$ cat config.mk
export PLATFORM = asap7
export DESIGN_NAME = led_chaser_ctrl
export DESIGN_NICKNAME = d
export VERILOG_FILES = /design/src/rtl/led_pkg.sv /design/src/rtl/tick_prescaler.sv /design/src/rtl/led_chaser_ctrl.sv
export SDC_FILE = /design/constraint.sdc
export NUM_CORES = 1
export LEC_CHECK = 0
export BUFFER_PORTS_ARGS = -buffer_cell BUFx2_ASAP7_75t_R
export CORE_MARGIN = 2
export CORE_UTILIZATION = 66
export CORNER = BC
export CTS_CLUSTER_DIAMETER = 25
export DETAILED_ROUTE_END_ITERATION = 6
export PLACE_DENSITY = 0.85
export SLEW_MARGIN = 20
export SYNTH_ARGS = -nofsm -noshare
export SYNTH_HDL_FRONTEND = slang
export SYNTH_SLANG_ARGS = --single-unit
export TNS_END_PERCENT = 1
$ cat constraint.sdc
# times in ps, capacitances in fF
create_clock -name CLK -period 600 [get_ports CLK]
set_clock_uncertainty 15 [all_clocks]
set_input_delay 60 -clock CLK [delete_from_list [all_inputs] [get_ports CLK]]
set_output_delay 60 -clock CLK [all_outputs]
set_load 3 [all_outputs]
$ cat src/rtl/led_pkg.sv
// led_pkg
// Shared types and constants for the LED chaser controller.
//   state_t          : controller state (IDLE, RUN, PAUSED)
//   DIR_LEFT/RIGHT   : values of the dir level input
//   MODE_WRAP/BOUNCE : values of the mode level input
//   DEFAULT_TICK_DIV : base prescaler terminal count for a 50 MHz board clock
package led_pkg;

    typedef enum logic [1:0] {
        ST_IDLE   = 2'd0,
        ST_RUN    = 2'd1,
        ST_PAUSED = 2'd2
    } state_t;

    localparam logic DIR_LEFT    = 1'b0;
    localparam logic DIR_RIGHT   = 1'b1;

    localparam logic MODE_WRAP   = 1'b0;
    localparam logic MODE_BOUNCE = 1'b1;

    localparam int unsigned DEFAULT_TICK_DIV = 50_000_000;

endpackage

$ cat src/rtl/tick_prescaler.sv
// tick_prescaler
// Free-running cycle counter that paces timed LED advances.
// Ports:
//   CLK, RST  : clock and asynchronous active-high reset
//   en        : count this cycle (controller is running and not being paused)
//   clr       : restart the count from 0 (start or clr pulse)
//   speed     : terminal count is TICK_DIV >> speed
//   tick_now  : high in the cycle whose edge performs the advance
module tick_prescaler #(
    parameter int unsigned TICK_DIV = 16
) (
    input  logic       CLK,
    input  logic       RST,
    input  logic       en,
    input  logic       clr,
    input  logic [1:0] speed,
    output logic       tick_now
);

    localparam int CNT_W = $clog2(TICK_DIV);

    logic [CNT_W-1:0] cnt_q;
    logic [CNT_W-1:0] cnt_d;
    logic [31:0]      term_m1;
    logic             at_term;

    // Compare with >= rather than == so that raising the speed while the
    // count is already past the new terminal value fires on the next edge
    // instead of running on until the counter overflows.
    always_comb begin
        term_m1  = (32'(TICK_DIV) >> speed) - 32'd1;
        at_term  = (32'(cnt_q) >= term_m1);
        tick_now = en && at_term;
    end

    // Next count: restart has priority, otherwise count while enabled and
    // roll back to zero on the advancing edge.
    always_comb begin
        cnt_d = cnt_q;
        if (clr) begin
            cnt_d = '0;
        end else if (en) begin
            cnt_d = at_term ? '0 : cnt_q + CNT_W'(1);
        end
    end

    always_ff @(posedge CLK or posedge RST) begin
        if (RST) begin
            cnt_q <= '0;
        end else begin
            cnt_q <= cnt_d;
        end
    end

endmodule

$ cat src/rtl/led_chaser_ctrl.sv
// led_chaser_ctrl
// Run-time controller for the one-hot LED chaser.
// Ports:
//   CLK, RST      : clock and asynchronous active-high reset
//   start/stop    : pulses to run and pause
//   clr           : pulse back to IDLE with the LED at position 0
//   step          : pulse for a single manual advance when not running
//   dir, mode     : direction (0 = toward MSB) and wrap(0)/bounce(1) levels
//   speed         : step period is TICK_DIV >> speed cycles
//   led           : one-hot LED pattern
//   tick          : pulse with every timed advance
//   wrap          : pulse on wrap-around or bounce reversal
//   running       : high in RUN
module led_chaser_ctrl
    import led_pkg::*;
#(
    parameter int          WIDTH    = 8,
    parameter int unsigned TICK_DIV = DEFAULT_TICK_DIV
) (
    input  logic             CLK,
    input  logic             RST,
    input  logic             start,
    input  logic             stop,
    input  logic             clr,
    input  logic             step,
    input  logic             dir,
    input  logic             mode,
    input  logic [1:0]       speed,
    output logic [WIDTH-1:0] led,
    output logic             tick,
    output logic             wrap,
    output logic             running
);

    localparam logic [WIDTH-1:0] LED_LSB = {{(WIDTH-1){1'b0}}, 1'b1};
    localparam logic [WIDTH-1:0] LED_MSB = {1'b1, {(WIDTH-1){1'b0}}};

    state_t           state_q, state_d;
    logic [WIDTH-1:0] led_q, led_d;
    logic             bdir_q, bdir_d;
    logic             tick_q, tick_d;
    logic             wrap_q, wrap_d;

    logic             presc_en;
    logic             presc_clr;
    logic             tick_now;

    logic [WIDTH-1:0] adv_led;
    logic             adv_bdir;
    logic             adv_wrap;
    logic             move_right;
    logic             led_onehot;

    tick_prescaler #(
        .TICK_DIV (TICK_DIV)
    ) u_prescaler (
        .CLK      (CLK),
        .RST      (RST),
        .en       (presc_en),
        .clr      (presc_clr),
        .speed    (speed),
        .tick_now (tick_now)
    );

    // Candidate next position for one advance, used by both timed and
    // stepped moves. Bounce follows the stored bdir; wrap follows the live
    // dir level. A corrupted (non-one-hot) pattern recovers to position 0.
    always_comb begin
        adv_led    = led_q;
        adv_bdir   = bdir_q;
        adv_wrap   = 1'b0;
        move_right = (mode == MODE_BOUNCE) ? bdir_q : dir;
        led_onehot = (led_q != '0) && ((led_q & (led_q - LED_LSB)) == '0);

        if (!led_onehot) begin
            adv_led = LED_LSB;
        end else if (move_right == DIR_LEFT) begin
            if (led_q[WIDTH-1]) begin
                adv_wrap = 1'b1;
                if (mode == MODE_BOUNCE) begin
                    adv_led  = LED_MSB >> 1;
                    adv_bdir = DIR_RIGHT;
                end else begin
                    adv_led = LED_LSB;
                end
            end else begin
                adv_led = led_q << 1;
            end
        end else begin
            if (led_q[0]) begin
                adv_wrap = 1'b1;
                if (mode == MODE_BOUNCE) begin
                    adv_led  = LED_LSB << 1;
                    adv_bdir = DIR_LEFT;
                end else begin
                    adv_led = LED_MSB;
                end
            end else begin
                adv_led = led_q >> 1;
            end
        end
    end

    // Control sequencing with priority clr > stop > start > step. A stop
    // pulse outside RUN does nothing but still blocks a same-cycle start.
    // The prescaler only counts in RUN cycles that are not being paused.
    always_comb begin
        state_d   = state_q;
        led_d     = led_q;
        bdir_d    = bdir_q;
        tick_d    = 1'b0;
        wrap_d    = 1'b0;
        presc_en  = 1'b0;
        presc_clr = 1'b0;

        if (clr) begin
            state_d   = ST_IDLE;
            led_d     = LED_LSB;
            bdir_d    = 1'b0;
            presc_clr = 1'b1;
        end else if (stop) begin
            if (state_q == ST_RUN) begin
                state_d = ST_PAUSED;
            end
        end else if (start && (state_q != ST_RUN)) begin
            state_d   = ST_RUN;
            presc_clr = 1'b1;
            if (state_q == ST_IDLE) begin
                bdir_d = dir;
            end
        end else if (state_q == ST_RUN) begin
            presc_en = 1'b1;
            if (tick_now) begin
                led_d  = adv_led;
                bdir_d = adv_bdir;
                wrap_d = adv_wrap;
                tick_d = 1'b1;
            end
        end else if (step) begin
            led_d  = adv_led;
            bdir_d = adv_bdir;
            wrap_d = adv_wrap;
        end
    end

    always_ff @(posedge CLK or posedge RST) begin
        if (RST) begin
            state_q <= ST_IDLE;
            led_q   <= LED_LSB;
            bdir_q  <= 1'b0;
            tick_q  <= 1'b0;
            wrap_q  <= 1'b0;
        end else begin
            state_q <= state_d;
            led_q   <= led_d;
            bdir_q  <= bdir_d;
            tick_q  <= tick_d;
            wrap_q  <= wrap_d;
        end
    end

    assign led     = led_q;
    assign tick    = tick_q;
    assign wrap    = wrap_q;
    assign running = (state_q == ST_RUN);

endmodule

# ---- Word-level counts from Yosys, hierarchy flattened
# Index checks and enable logic that the tools add are counted.
# Widths: inputs -> output; s select.
dict set report op_classes {
  add_sub_neg 3
  mul 0
  n_div 0
  magnitude_cmp 1
  n_eq_ne 8
  shift 1
  n_mux 55
  bitwise 1
  n_reduce_logical 13
}
# op n
set op_table {}
lappend op_table {{$mux 8} 11}
lappend op_table {{$mux 26} 3}
lappend op_table {{$mux 1} 36}
lappend op_table {{$ge 26x32->1} 1}
lappend op_table {{$shr 26x2->32 const A} 1}
lappend op_table {{$sub 32x1->32 const B} 1}
lappend op_table {{$add 26x1->26 const B} 1}
lappend op_table {{$and 8x8->8} 1}
lappend op_table {{$logic_not 8->1} 1}
lappend op_table {{$mux 2} 4}
lappend op_table {{$reduce_and 4->1} 2}
lappend op_table {{$reduce_bool 8->1} 1}
lappend op_table {{$sub 8x1->8 const B} 1}
lappend op_table {{$mux 7} 1}
lappend op_table {{$ne 3x2->1 const B} 2}
lappend op_table {{$reduce_bool 3->1} 2}
lappend op_table {{$ne 2x1->1 const B} 2}
lappend op_table {{$ne 4x2->1 const B} 1}
lappend op_table {{$reduce_bool 4->1} 1}
lappend op_table {{$logic_and 1x1->1} 3}
lappend op_table {{$ne 3x1->1 const B} 1}
lappend op_table {{$eq 2x1->1 const B} 1}
lappend op_table {{$logic_not 2->1} 1}
lappend op_table {{$ne 2x2->1 const B} 1}
lappend op_table {{2 further kinds} 2}
dict set report word_totals {
  reg_bits 39
  latchBits 0
  ram_bits 0
  rom_bits 0
  in_bits 10
  output_inout_bits 11
  wordCells 88
  mem_count 0
}

# ---- Logic depth before layout (Yosys ltp)
# Gate-level depths: netlist (run 1).
dict set report depth {
  word_depth 11
  ltp_mapped 11
}

# ---- Hierarchy
# Synthesis (run 1) repeated with hierarchy kept, for this count alone.
dict set report unflattened {
  cells_unflattened 338
  hier_area_um2 42.515
}
# module n_inst cells_each area_per_inst_um2 seq_area_each_um2
set by_module_without_submodules {}
lappend by_module_without_submodules {tick_prescaler 1 229 28.052 9.856}
lappend by_module_without_submodules {led_chaser_ctrl 1 109 14.463 4.928}

# ---- Worst setup path before layout (run 1)
# OpenSTA, ideal clock, no wires.
dict set report synth_path {
  path_kind {input to register}
  startpoint {input port stop}
  endpoint {register u_prescaler.cnt_q[11]}
  setup_time_ps 14.6
  arrival_time_ps 272.0
  required_ps 570.4
  path_slack_ps 298.3
  path_stages 8
  n_path_buf 1
  path_cell_list {BUFx2 INVx1 AOI21x1 OR5x1 OR3x1 OR5x1 XOR2x2 AND2x2}
}
dict set report synth_via {
  elab_chain_len 3
  elab_cells_between_ends 6
  classes_between {mux: 5; reduce/logical: 1}
}
# item line
set synth_lines {}
lappend synth_lines {{start: declaration} led_chaser_ctrl.sv:23} ;# input logic stop,
lappend synth_lines {{$mux 1} led_chaser_ctrl.sv:121} ;# end else if (stop) begin
lappend synth_lines {{$mux 1} led_chaser_ctrl.sv:116} ;# if (clr) begin
lappend synth_lines {{$mux 26 or $reduce_bool 2->1 (tied branches)} n/a}
lappend synth_lines {{end signal: assignment} tick_prescaler.sv:51} ;# cnt_q <= cnt_d;
lappend synth_lines {{end: declaration} tick_prescaler.sv:22} ;# logic [CNT_W-1:0] cnt_q;
# Several ways; a longest one is shown, not always the timed one.
# A chain may end at the register's enable or synchronous reset.

# ---- Worst setup path in the final report (run 1)
dict set report layout_path {
  startpoint {register u_prescaler.cnt_q[13]}
  endpoint {register led_q[0], in the netlist led[0]}
}
dict set report layout_via {
  elab_chain_len 4
}
# item line
set layout_lines {}
lappend layout_lines {{$ge 26x32->1} tick_prescaler.sv:32} ;# at_term = (32'(cnt_q) >= term_m1);
lappend layout_lines {{$logic_and 1x1->1} tick_prescaler.sv:33} ;# tick_now = en && at_term;
lappend layout_lines {{$ne 3x2->1 (no source line)} n/a}
lappend layout_lines {{$reduce_and 4->1 (no source line)} n/a}
lappend layout_lines {{end signal: assignment} led_chaser_ctrl.sv:155} ;# led_q <= led_d;
lappend layout_lines {{end: declaration} led_chaser_ctrl.sv:39} ;# logic [WIDTH-1:0] led_q, led_d;
# No other way between the ends.

==> results.txt, run 1 <==
The final layout contains 377 nets. The library cell contributing the largest single delay on the critical path is DFFASRHQNx1_ASAP7_75t_R. The post-detailed-routing wire length came out at 737 microns. The post-layout instance area came out at 45.0 sq um. The first global-routing pass estimated 1220 microns of wire. The run finished with clean final reports.

In this run the critical register-to-register path is launched from u_prescaler.cnt_q[13]. The critical path goes through XOR2x2 -> OR5x1 -> AND3x1 -> OR3x1 -> OA211x2 -> OA211x2 -> AOI211x1 -> OA21x2. The remaining max-slew budget at the tightest pin came out at 64.4%. The quantity of hold-fixing buffers added after cts came out at 0. The path class of the tightest hold or removal check is input port to flip-flop.

The depth of the most critical reg-to-reg path came out at 8. The die is 11.9 microns wide. The fmax came out at 3.11 GHz.

The largest fanout on the critical path is 11. The number of standard-cell rows in the floorplan came out at 28. The number of top-level pins is 21. The synthesized area per cell came out at 0.130 sq um. The area of the die came out at 141 sq um.

The highest metal layer carrying signal wires in the routed design is M5. Counting every instance in the synthesized netlist gives 317. The data arrival time of the critical path is 334 ps. On the worst path, the slowest cell contributes a delay of 60 ps. Clock-pin slew was measured on the worst setup and hold paths at 28 ps.

The number of synthesis warnings is 1. The total count of max-transition violations in the final report is 0. The antenna cell count is 0.

The worst setup path is launched from a flip-flop. The final hold violation count is 0. The vias per cell came out at 7.01. In this run the number of H-tree levels came out at 2.

Across the VDD grid, the largest voltage drop is 0.00126 V. The count of buffer and inverter cells on the critical path is 0. The actual slew at the worst max-slew pin came out at 114 ps. The area of placed instances came out at 44.4 sq um. The CTS tree is done. The final weighted congestion of routability-driven global placement came out at 0.616.

The sequential cell area fraction in the yosys report is 36.0%. The endpoint class of the critical path is a flip-flop. The overflow left after global routing is 0. The total of max-cap violations came out at 0. Setup violations remaining at the end of the flow were counted as 0. The worst hold path depth is 2.

The flop-to-flop setup slack came out at 279 ps. The post-route fraction of the period consumed by the critical path is 53.6%. The setup TNS came out at 0 ps. The cell area power density came out at 3430 nW/um^2. The final period demand of the worst path is 321 ps. The final routed wire length divided by cell count is 1.74 microns. The number of buffers created by CTS is 5.

The number of nets with antenna violations after routing came out at 0. Across all setup checks in the final design, the least slack found is 279 ps. Synthesis instantiated 40 different standard cells from the library. In this run the most critical hold path is launched from clr. The clock sink count came out at 39. Broken down by cell family, the worst path's largest delay share belongs to compound AO/OA/AOI/OAI gates. Including well taps, the total number of placed cells is 416. The destination of the worst register-to-register timing path is led[0].

The count of placed standard cells in the final layout, fillers left out came out at 424. The initial standard-cell utilization of the core came out at 69.4%. The chip height is 11.9 microns. The number of buffers on the longest clock path came out at 2. The DRC violation total after the first TritonRoute iteration came out at 157. Summed over all nets, wire length on M3 after detailed routing comes to 399 microns. In this run the clock root is driven by a BUFx2_ASAP7_75t_R. The hold slack came out at 18.1 ps. The area of the placeable core came out at 59.2 sq um.

In this run the post-CTS setup repair buffer count came out at 0. The cell area after synthesis came out at 41.1 sq um. The fill cell total of the finished layout came out at 334.

Clock latency on the worst-skew pair, taken at its later pin, is 40 ps. The maximum number of pins on one net before global-route repair came out at 40. The global-route usage over all layers came out at 6.49%. Setup repair after global routing left no endpoint under its margin. The quantity of I/O buffers inserted on ports is 20.

The M4 layer wire length in the routed design is 74 microns. The post-route M2 wirelength came out at 254 microns. The path with the worst hold slack has its endpoint at state_q[0]. In the routed design, unresolved DRC markers number 0. Gates resized during post-CTS repair numbered 0. The vias after detailed routing is 2973. The number of global-route vias before repair is 2641. The pre-antenna-repair detailed-routing pass consisted of 4 iterations. The count of state elements after synthesis is 39. The pre-CTS setup slack is 243 ps. The area added between synthesis and finish is 9.48%.

The library cells used most frequently in the layout, excluding fill and tap cells, are DFFASRHQNx1_ASAP7_75t_R (39), TIEHIx1_ASAP7_75t_R (39), INVx1_ASAP7_75t_R (38), AO21x1_ASAP7_75t_R (26), BUFx2_ASAP7_75t_R (26). The fraction of final layout cells sized beyond drive strength 1 came out at 26.9%. The setup path with the least slack is of type flip-flop to flip-flop. The data required time at the worst endpoint came out at 613 ps. The leakage power summed over all cells is 22.5 nW. The total half-perimeter wirelength after legalization and detailed placement came out at 556 microns.

The cell that appears most often on the critical path is OA211x2_ASAP7_75t_R.
## worst max path at each step
stage | startpoint | to | slack [ps] | cells after the start
CTS | u_prescaler.cnt_q[13] | led[0] | 281 | 8
global placement | speed[1] | led[0] | 247 | 9
floorplan | stop | u_prescaler.cnt_q[11] | 298 | 8
finish | u_prescaler.cnt_q[13] | led[0] | 279 | 8
detailed placement | speed[1] | led[0] | 243 | 9
global route | u_prescaler.cnt_q[15] | led[0] | 271 | 8
## kinds of logic (layout without fill, tap and decap cells)
kind of cell	after synthesis	count (layout)	share of synthesized area, %
AO/OA/AOI/OAI	88	88	23.7
buffers and inverters	55	68	7.91
adder cells (fa/ha/maj)	1	1	0.319
flip-flops	39	39	36.0
XOR/XNOR	12	12	4.72
AND/OR/NAND/NOR	121	121	27.3
other	1	39	0.106
## registers in the layout (all words and copies together) (netlist names)
register and cells:
bdir_q 1, led 8, state_q 2, tick 1
u_prescaler.cnt_q 26, wrap 1
## final cells by class
type | instances | area (sq um) | area share (%)
tie cells | 39 | 1.71 | 3.79
clock inverters | 2 | 0.146 | 0.324
repair buffers | 21 | 1.55 | 3.44
clock buffers | 6 | 0.437 | 0.972
flip-flops and latches | 39 | 14.8 | 32.9
inverters | 39 | 1.72 | 3.82
well taps | 56 | 1.63 | 3.63
multi-input cells | 222 | 23.0 | 51.2
## synthesized netlist by cell type, drive strengths merged
cell type   n  area, sq um
AND2       13         1.14
AND3       20         1.75
AND4        4        0.408
AND5        1        0.117
AO21       27         2.38
AO22        2        0.262
AO221       4        0.598
AO32        3        0.350
AOI21       4        0.467
AOI211      2        0.350
AOI22       2        0.292
BUF        16         1.53
DFFASRHQN  39         14.8
INV        39         1.72
MAJ         1        0.131
NAND2      20         1.87
NAND3       1        0.160
NOR2       12         1.05
OA21       19         1.94
OA211       5        0.583
OA22        4        0.583
OA33        1        0.146
OAI21      14         1.63
OAI22       1        0.146
OR2        10        0.875
OR3        23         2.01
OR4        11         1.14
OR5         6        0.700
TIEHI       1       0.0437
XNOR2       6        0.977
XOR2        6        0.962
## routing by layer
| metal | vias to the layer above | track usage, % |
|---|---|---|
| M2 | 1604 | 14.2 |
| M6 | 0 | 0 |
| M1 | 1170 | - |
| M5 | 0 | 1.27 |
| M3 | 185 | 14.1 |
| M7 | - | 0 |
| M4 | 14 | 1.69 |
## power breakdown
part / internal, W / switching [W]
sequential: 0.0000581 / 0.00000462
clock: 0.0000152 / 0.0000331
combinational: 0.0000170 / 0.0000262
total: 0.0000904 / 0.0000639
## per-stage QoR
| stage | util (%) | power [W] |
|---|---|---|
| after floorplan | - | 0.000103 |
| after global placement | 75.0 | 0.000107 |
| after detailed placement | 75.0 | 0.000108 |
| after CTS | 76.0 | 0.000155 |
| after global routing | 76.0 | 0.000161 |
| final | 76.0 | 0.000154 |
No activity file was read; power rests on OpenSTA's default activity.
==> run 2: changes to the inputs <==
--- a/config.mk
+++ b/config.mk
@@ -7,11 +7,11 @@
 export LEC_CHECK = 0
 export BUFFER_PORTS_ARGS = -buffer_cell BUFx2_ASAP7_75t_R
 export CORE_MARGIN = 2
-export CORE_UTILIZATION = 66
+export CORE_UTILIZATION = 61
 export CORNER = BC
 export CTS_CLUSTER_DIAMETER = 25
 export DETAILED_ROUTE_END_ITERATION = 6
-export PLACE_DENSITY = 0.85
+export PLACE_DENSITY = 0.79
 export SLEW_MARGIN = 20
 export SYNTH_ARGS = -nofsm -noshare
 export SYNTH_HDL_FRONTEND = slang
==> constraint.sdc (replaced) <==
# times in ps, capacitances in fF
create_clock -name CLK -period 320 [get_ports CLK]
set_clock_uncertainty 15 [all_clocks]
set_input_delay 32 -clock CLK [delete_from_list [all_inputs] [get_ports CLK]]
set_output_delay 32 -clock CLK [all_outputs]
set_load 3 [all_outputs]
==> run 2 against run 1 <==
- combinational power is 96% higher
- via count is 3.6% higher
- sequential power is 88% higher
- final cell count is 3.5% higher
- global-route usage is 0.29 points lower
- clock power is 140% higher
- setup slack worse by 260 ps
- sequential share of layout area is 1.0 points lower
- die area is 5.4% higher
- power is 110% higher
- register-to-register slack worse by 260 ps
- wire length is 3.4% higher
- critical endpoint is now u_prescaler.cnt_q[6]
- largest cell class unchanged
- largest power group unchanged
==> results.txt, run 2 (synthesis results as in run 1) <==
The vias after detailed routing is 3079. The root buffer cell chosen for the clock tree is BUFx2_ASAP7_75t_R. The final weighted congestion of routability-driven global placement is 0.571. The final hold violation count came out at 0. STA classifies the critical path endpoint as a flip-flop. The H-tree depth is 2. The area added between synthesis and finish is 13.0%.

The number of cells upsized or downsized after cts is 0. Ranked by flip-flop count, first place goes to u_prescaler.cnt_q. The setup TNS is 0 ps. The top cell types in the final layout, fill and taps aside, are DFFASRHQNx1_ASAP7_75t_R (39), TIEHIx1_ASAP7_75t_R (39), INVx1_ASAP7_75t_R (38), AO21x1_ASAP7_75t_R (26), BUFx2_ASAP7_75t_R (26). The post-layout instance area is 46.4 sq um.

The total count of max-transition violations in the final report is 0. The total of max-cap violations is 0. The global-route usage over all layers is 6.20%. The final worst setup slack came out at 19.4 ps. The signal on the critical path passes through XNOR2x2 -> AO221x1 -> OA211x2 -> AO221x2 -> NAND2x2 -> OAI21x1 -> AOI21x1 -> BUFx3 -> AND3x1. STA puts the critical path data arrival time at 311 ps.

The post-detailed-routing wire length came out at 762 microns. The maximum number of pins on one net before global-route repair is 22. The final routed wire length divided by cell count is 1.74 microns.

Summed over all cells, the static leakage comes to 24.3 nW. The pre-CTS setup slack came out at 23.6 ps. The chip height is 12.2 microns. Setup repair after global routing left no endpoint under its margin.

TritonCTS built the clock tree. The flow ran to the end, and the final reports show no timing, DRC or antenna violations. The final-stage net count is 391. The repair_antennas step left the layout with diodes totalling 0. Using the TritonRoute via totals, the vias-per-cell ratio works out to 7.01. The horizontal die dimension came out at 12.2 microns. The cell area power density is 6840 nW/um^2. The clock sink count came out at 39.

In this run the worst hold path is classified as input port to flip-flop. The total overflow left after global routing is 0. The total area inside the core boundary comes to 63.8 sq um.

The clock-pin slew on the worst setup and hold paths is 25 ps. The global-route track usage on M3 came out at 13.4%. Buffers inserted during clock tree synthesis total 5. After detailed routing, the number of remaining DRC violations is 0. The initial standard-cell utilization of the core is 64.4%.

The pre-antenna-repair detailed-routing pass consisted of 4 iterations. The final period demand of the worst path came out at 301 ps. The number of nets with antenna violations after routing is 0.

The post-route fraction of the period consumed by the critical path is 93.9%. The largest individual stage delay along the critical path comes from the cell DFFASRHQNx1_ASAP7_75t_R. The area of the die came out at 149 sq um.

The delay of the slowest cell on the worst path is 57 ps. Data on the critical path is required at its endpoint by 331 ps. The clock latency on the worst-skew pair is 40 ps. The detailed router finished its first iteration with 114 violations. The count of cells in the finished layout, fillers not included, comes to 439.

The global-route wire length before repair came out at 1260 microns. The number of top-level pins is 21. The setup fix buffers added after clock tree synthesis came out at 0. The critical path startpoint category is a flip-flop.

The global routing stage identified its most utilized layer as M3. The number of setup violations in the final report is 0. Along the worst path, the maximum fanout reaches 13. VDD sags by at most 0.00256 V.

The setup path with the least slack is of type flip-flop to flip-flop. The quantity of I/O buffers inserted on ports is 20. The count of buffer and inverter cells on the critical path is 1.

The total power consumption of the routed design came out at 0.000317 W. Global routing consumed, on the M4 layer, 1.75% of the routing resources. Counting tap cells, the placed design contains a total of 431 instances.

On the critical path the largest part of the delay comes from compound AO/OA/AOI/OAI gates. Global routing used 13.3% of the available M2 tracks. The number of global-route vias before repair is 2816. The fraction of final layout cells sized beyond drive strength 1 is 29.4%. The total half-perimeter wirelength after legalization and detailed placement is 592 microns. The actual slew at the worst max-slew pin came out at 125 ps. The number of buffers on the longest clock path came out at 2. In this run the core area contains 29 standard-cell rows. The remaining max-slew budget at the tightest pin came out at 61.1%.

The flip-flop count of the largest register, all copies and words added is 26. The fmax is 3.33 GHz. The area of placed instances came out at 45.6 sq um.
-- run 2: cell count changes in the layout (fill, tap and decap cells not counted), sizes merged --
cell | previous run | this run
BUF | 27 | 42
INV | 41 | 39
-- run 2: stage by stage --
stage,utilization [%],hold slack (ps)
2_1_floorplan,-,29.2
3_3_place_gp,71.4,32.0
3_5_place_dp,71.4,32.1
4_1_cts,72.7,0.805
5_1_grt,72.7,0.0355
6_report,72.7,2.72
-- run 2: layer usage --
metal  up-vias  routed length, microns
M3         150                     400
M1        1197                       -
M7           -                       0
M2        1710                     282
M5           0                      17
M6           0                       0
M4          22                      62
-- run 2: path summary, 6_finish.rpt --
| kind | startpoint | slack [ps] | to | cells after the start |
|---|---|---|---|---|
| min in group asynchronous | RST | 3 | u_prescaler.cnt_q[7] | 2 |
| max in group asynchronous | RST | 215 | bdir_q | 3 |
| setup reg to reg | u_prescaler.cnt_q[23] | 19 | u_prescaler.cnt_q[6] | 9 |
| setup / recovery | u_prescaler.cnt_q[23] | 19 | u_prescaler.cnt_q[6] | 9 |
| hold / removal | clr | 3 | state_q[0] | 3 |
| hold reg to reg | led[2] | 33 | led[2] | 1 |
-- run 2: area by class of cell --
class | instances | area, sq um
tie cells | 39 | 1.71
multi-input cells | 222 | 23.0
clock buffers | 7 | 0.773
inverters | 39 | 1.72
fillers | 376 | 17.4
well taps | 58 | 1.69
repair buffers | 35 | 2.76
flip-flops and latches | 39 | 14.8
-- run 2: tightest hold or removal path: cells and delay by family --
family / cells / cell delay, ps
buf+inv: 2 / 28
simple gates: 1 / 10
-- run 2: timing repair --
action,in CTS,in global routing
hold endpoints to repair,2,0
hold buffers,1,0
endpoints found under the setup margin,0,0
-- run 2: power breakdown --
| group | leakage (nW) | switching, W | internal (W) |
|---|---|---|---|
| Sequential | 3.92 | 0.00000857 | 0.000109 |
| Clock | 0.598 | 0.0000591 | 0.0000562 |
| Combinational | 19.8 | 0.0000503 | 0.0000343 |
==> run 3: changes to the inputs <==
--- a/config.mk
+++ b/config.mk
@@ -11,7 +11,7 @@
 export CORNER = BC
 export CTS_CLUSTER_DIAMETER = 25
 export DETAILED_ROUTE_END_ITERATION = 6
-export PLACE_DENSITY = 0.79
+export PLACE_DENSITY = 0.82
 export SLEW_MARGIN = 20
 export SYNTH_ARGS = -nofsm -noshare
 export SYNTH_HDL_FRONTEND = slang
==> run 3 against run 2 <==
- register-to-register slack improved by 8 ps
- final area up 0.75%
- power grew 9.7%
- global-route usage is 0.14 points higher
- critical path depth is 1 lower
==> results.txt, run 3 (synthesis results as in run 1) <==
The flip-flop count of the largest register, all copies and words added came out at 26. The final routed wire length divided by cell count came out at 1.73 microns. The area of the placeable core is 63.8 sq um. STA classifies the critical path endpoint as a flip-flop. The global-route wire length before repair is 1290 microns.

The global-route usage over all layers came out at 6.34%. The final routed DRC violation total is 0. The final-stage net count is 392. STA classifies the critical path startpoint as a flip-flop. The root cell of the clock tree is BUFx2_ASAP7_75t_R. In the layout the commonest cells are DFFASRHQNx1_ASAP7_75t_R (39), TIEHIx1_ASAP7_75t_R (39), INVx1_ASAP7_75t_R (38), BUFx2_ASAP7_75t_R (28), AO21x1_ASAP7_75t_R (26). Across the whole layout, storage elements account for 14.8 sq um. The largest fanout on the critical path came out at 7. The post-route fraction of the period consumed by the critical path came out at 91.4%. The count of nets left with antenna violations once routing finished came out at 0. The number of buffers on the longest clock path is 2. The number of buffers created by CTS is 5.

The clock period could shrink to 293 ps. The pre-antenna-repair detailed-routing pass consisted of 4 iterations. For the worst setup path, the data required time is 334 ps. The remaining max-slew budget at the tightest pin is 64.7%. Post-CTS repair changed the size of 0 cells.

The leakage power summed over all cells is 24.7 nW. The initial standard-cell utilization of the core came out at 64.4%. The design draws 0.000348 W. Entering global routing, the biggest net connects 23 pins. The setup TNS came out at 0 ps. Ranked by flip-flop count, first place goes to u_prescaler.cnt_q. The post-layout utilization of the core came out at 73.3%. The actual slew at the worst max-slew pin is 113 ps. The cell area power density came out at 7450 nW/um^2. The clock tree synthesis step divided the H-tree into 2 levels. The overflow left after global routing is 0. The clock-pin slew on the worst setup and hold paths is 26 ps. VDD sags by at most 0.00234 V. The total of max-cap violations is 0. The number of standard-cell rows in the floorplan is 29. The fraction of final layout cells sized beyond drive strength 1 came out at 29.8%.

The flow ran to the end, and the final reports show no timing, DRC or antenna violations. The area taken by multi-input logic gates is 23.0 sq um. The data arrival time of the critical path is 307 ps.

The fmax is 3.42 GHz. The final weighted congestion of routability-driven global placement is 0.603. The clock sink count is 39. The number of setup violations in the final report came out at 0.

The vias after detailed routing came out at 3059. The vias per cell came out at 6.94. The floorplan step defined a die boundary enclosing 149 sq um. The horizontal die dimension came out at 12.2 microns.

The detailed router finished its first iteration with 134 violations. The area added between synthesis and finish came out at 13.9%. The final hold violation count was 0. The flop-to-flop setup slack came out at 27 ps. The later pin in the worst-skew pair is clocked with a latency of 40 ps. The chip height is 12.2 microns.

In this run the worst hold path is classified as input port to flip-flop. TritonCTS built the clock tree. The total half-perimeter wirelength after legalization and detailed placement is 597 microns. Input and output buffers added on the ports amount to 20. The filler cells instantiated in the layout total 378.

After detailed routing, the total wire length is 764 microns. The antenna cell count is 0. The total count of max-transition violations in the final report came out at 0. The number of global-route vias before repair came out at 2789.

The number of top-level pins came out at 21. Setup repair after global routing left no endpoint under its margin. The critical path in this run is classified as flip-flop to flip-flop.
[run 3: cell types whose count changed in the layout (fill, tap and decap cells not counted), sizes merged]
cell,delta
BUF,+2
[run 3: cell type report]
cell class	count	share of cell area, %
Multi-Input combinational cell	222	49.2
Inverter	39	3.68
Sequential cell	39	31.6
Tie cell	39	3.65
Tap cell	58	3.61
Timing Repair Buffer	36	6.01
Clock buffer	8	2.27
[run 3: report_power, final]
part | internal, W | switching [W]
combinational | 0.0000344 | 0.0000504
clock | 0.0000844 | 0.0000617
sequential | 0.000109 | 0.00000845
[run 3: worst paths after layout]
| kind | start | to | cells past startpoint |
|---|---|---|---|
| worst max register to register | u_prescaler.cnt_q[15] | u_prescaler.cnt_q[25] | 8 |
| worst max-delay path | u_prescaler.cnt_q[15] | u_prescaler.cnt_q[25] | 8 |
| worst min register to register | led[2] | led[2] | 1 |
| worst min-delay path | stop | state_q[0] | 3 |
| max in group asynchronous | RST | u_prescaler.cnt_q[23] | 4 |
| min in group asynchronous | RST | u_prescaler.cnt_q[8] | 3 |
[run 3: what timing repair did]
action,CTS,global route
hold buffers,2,1
endpoints found under the hold margin,17,1
setup endpoints to repair,0,0
setup buffers,0,0
[run 3: stage by stage]
stage / hold WS, ps / std cells / worst slack (ps) / cell area, sq um
after floorplan: 29.2 / 355 / 31.8 / 42.7
after global placement: 32.9 / 430 / 27.8 / 45.5
after detailed placement: 34.2 / 430 / 22.8 / 45.5
after CTS: 0.903 / 440 / 29.4 / 46.7
after global routing: 1.44 / 441 / 21.4 / 46.8
final: 4.28 / 441 / 27.4 / 46.8
[run 3: worst max-delay path, cell delays in order, from the launching register on]
cell                     delay [ps]
DFFASRHQNx1_ASAP7_75t_R          64
OR3x1_ASAP7_75t_R                36
OR4x1_ASAP7_75t_R                28
OR4x1_ASAP7_75t_R                33
OR3x1_ASAP7_75t_R                28
OR3x1_ASAP7_75t_R                28
OR2x2_ASAP7_75t_R                24
OAI21x1_ASAP7_75t_R               9
AND2x2_ASAP7_75t_R               16
[run 3: metal layers]
| layer | global-route usage [%] | vias to the layer above | wire (microns) |
|---|---|---|---|
| M4 | 1.62 | 12 | 56 |
| M3 | 14.1 | 140 | 412 |
| M5 | 1.25 | 0 | 13 |
| M6 | 0 | 0 | 0 |
| M7 | 0 | - | 0 |
| M1 | - | 1201 | - |
| M2 | 13.4 | 1706 | 281 |
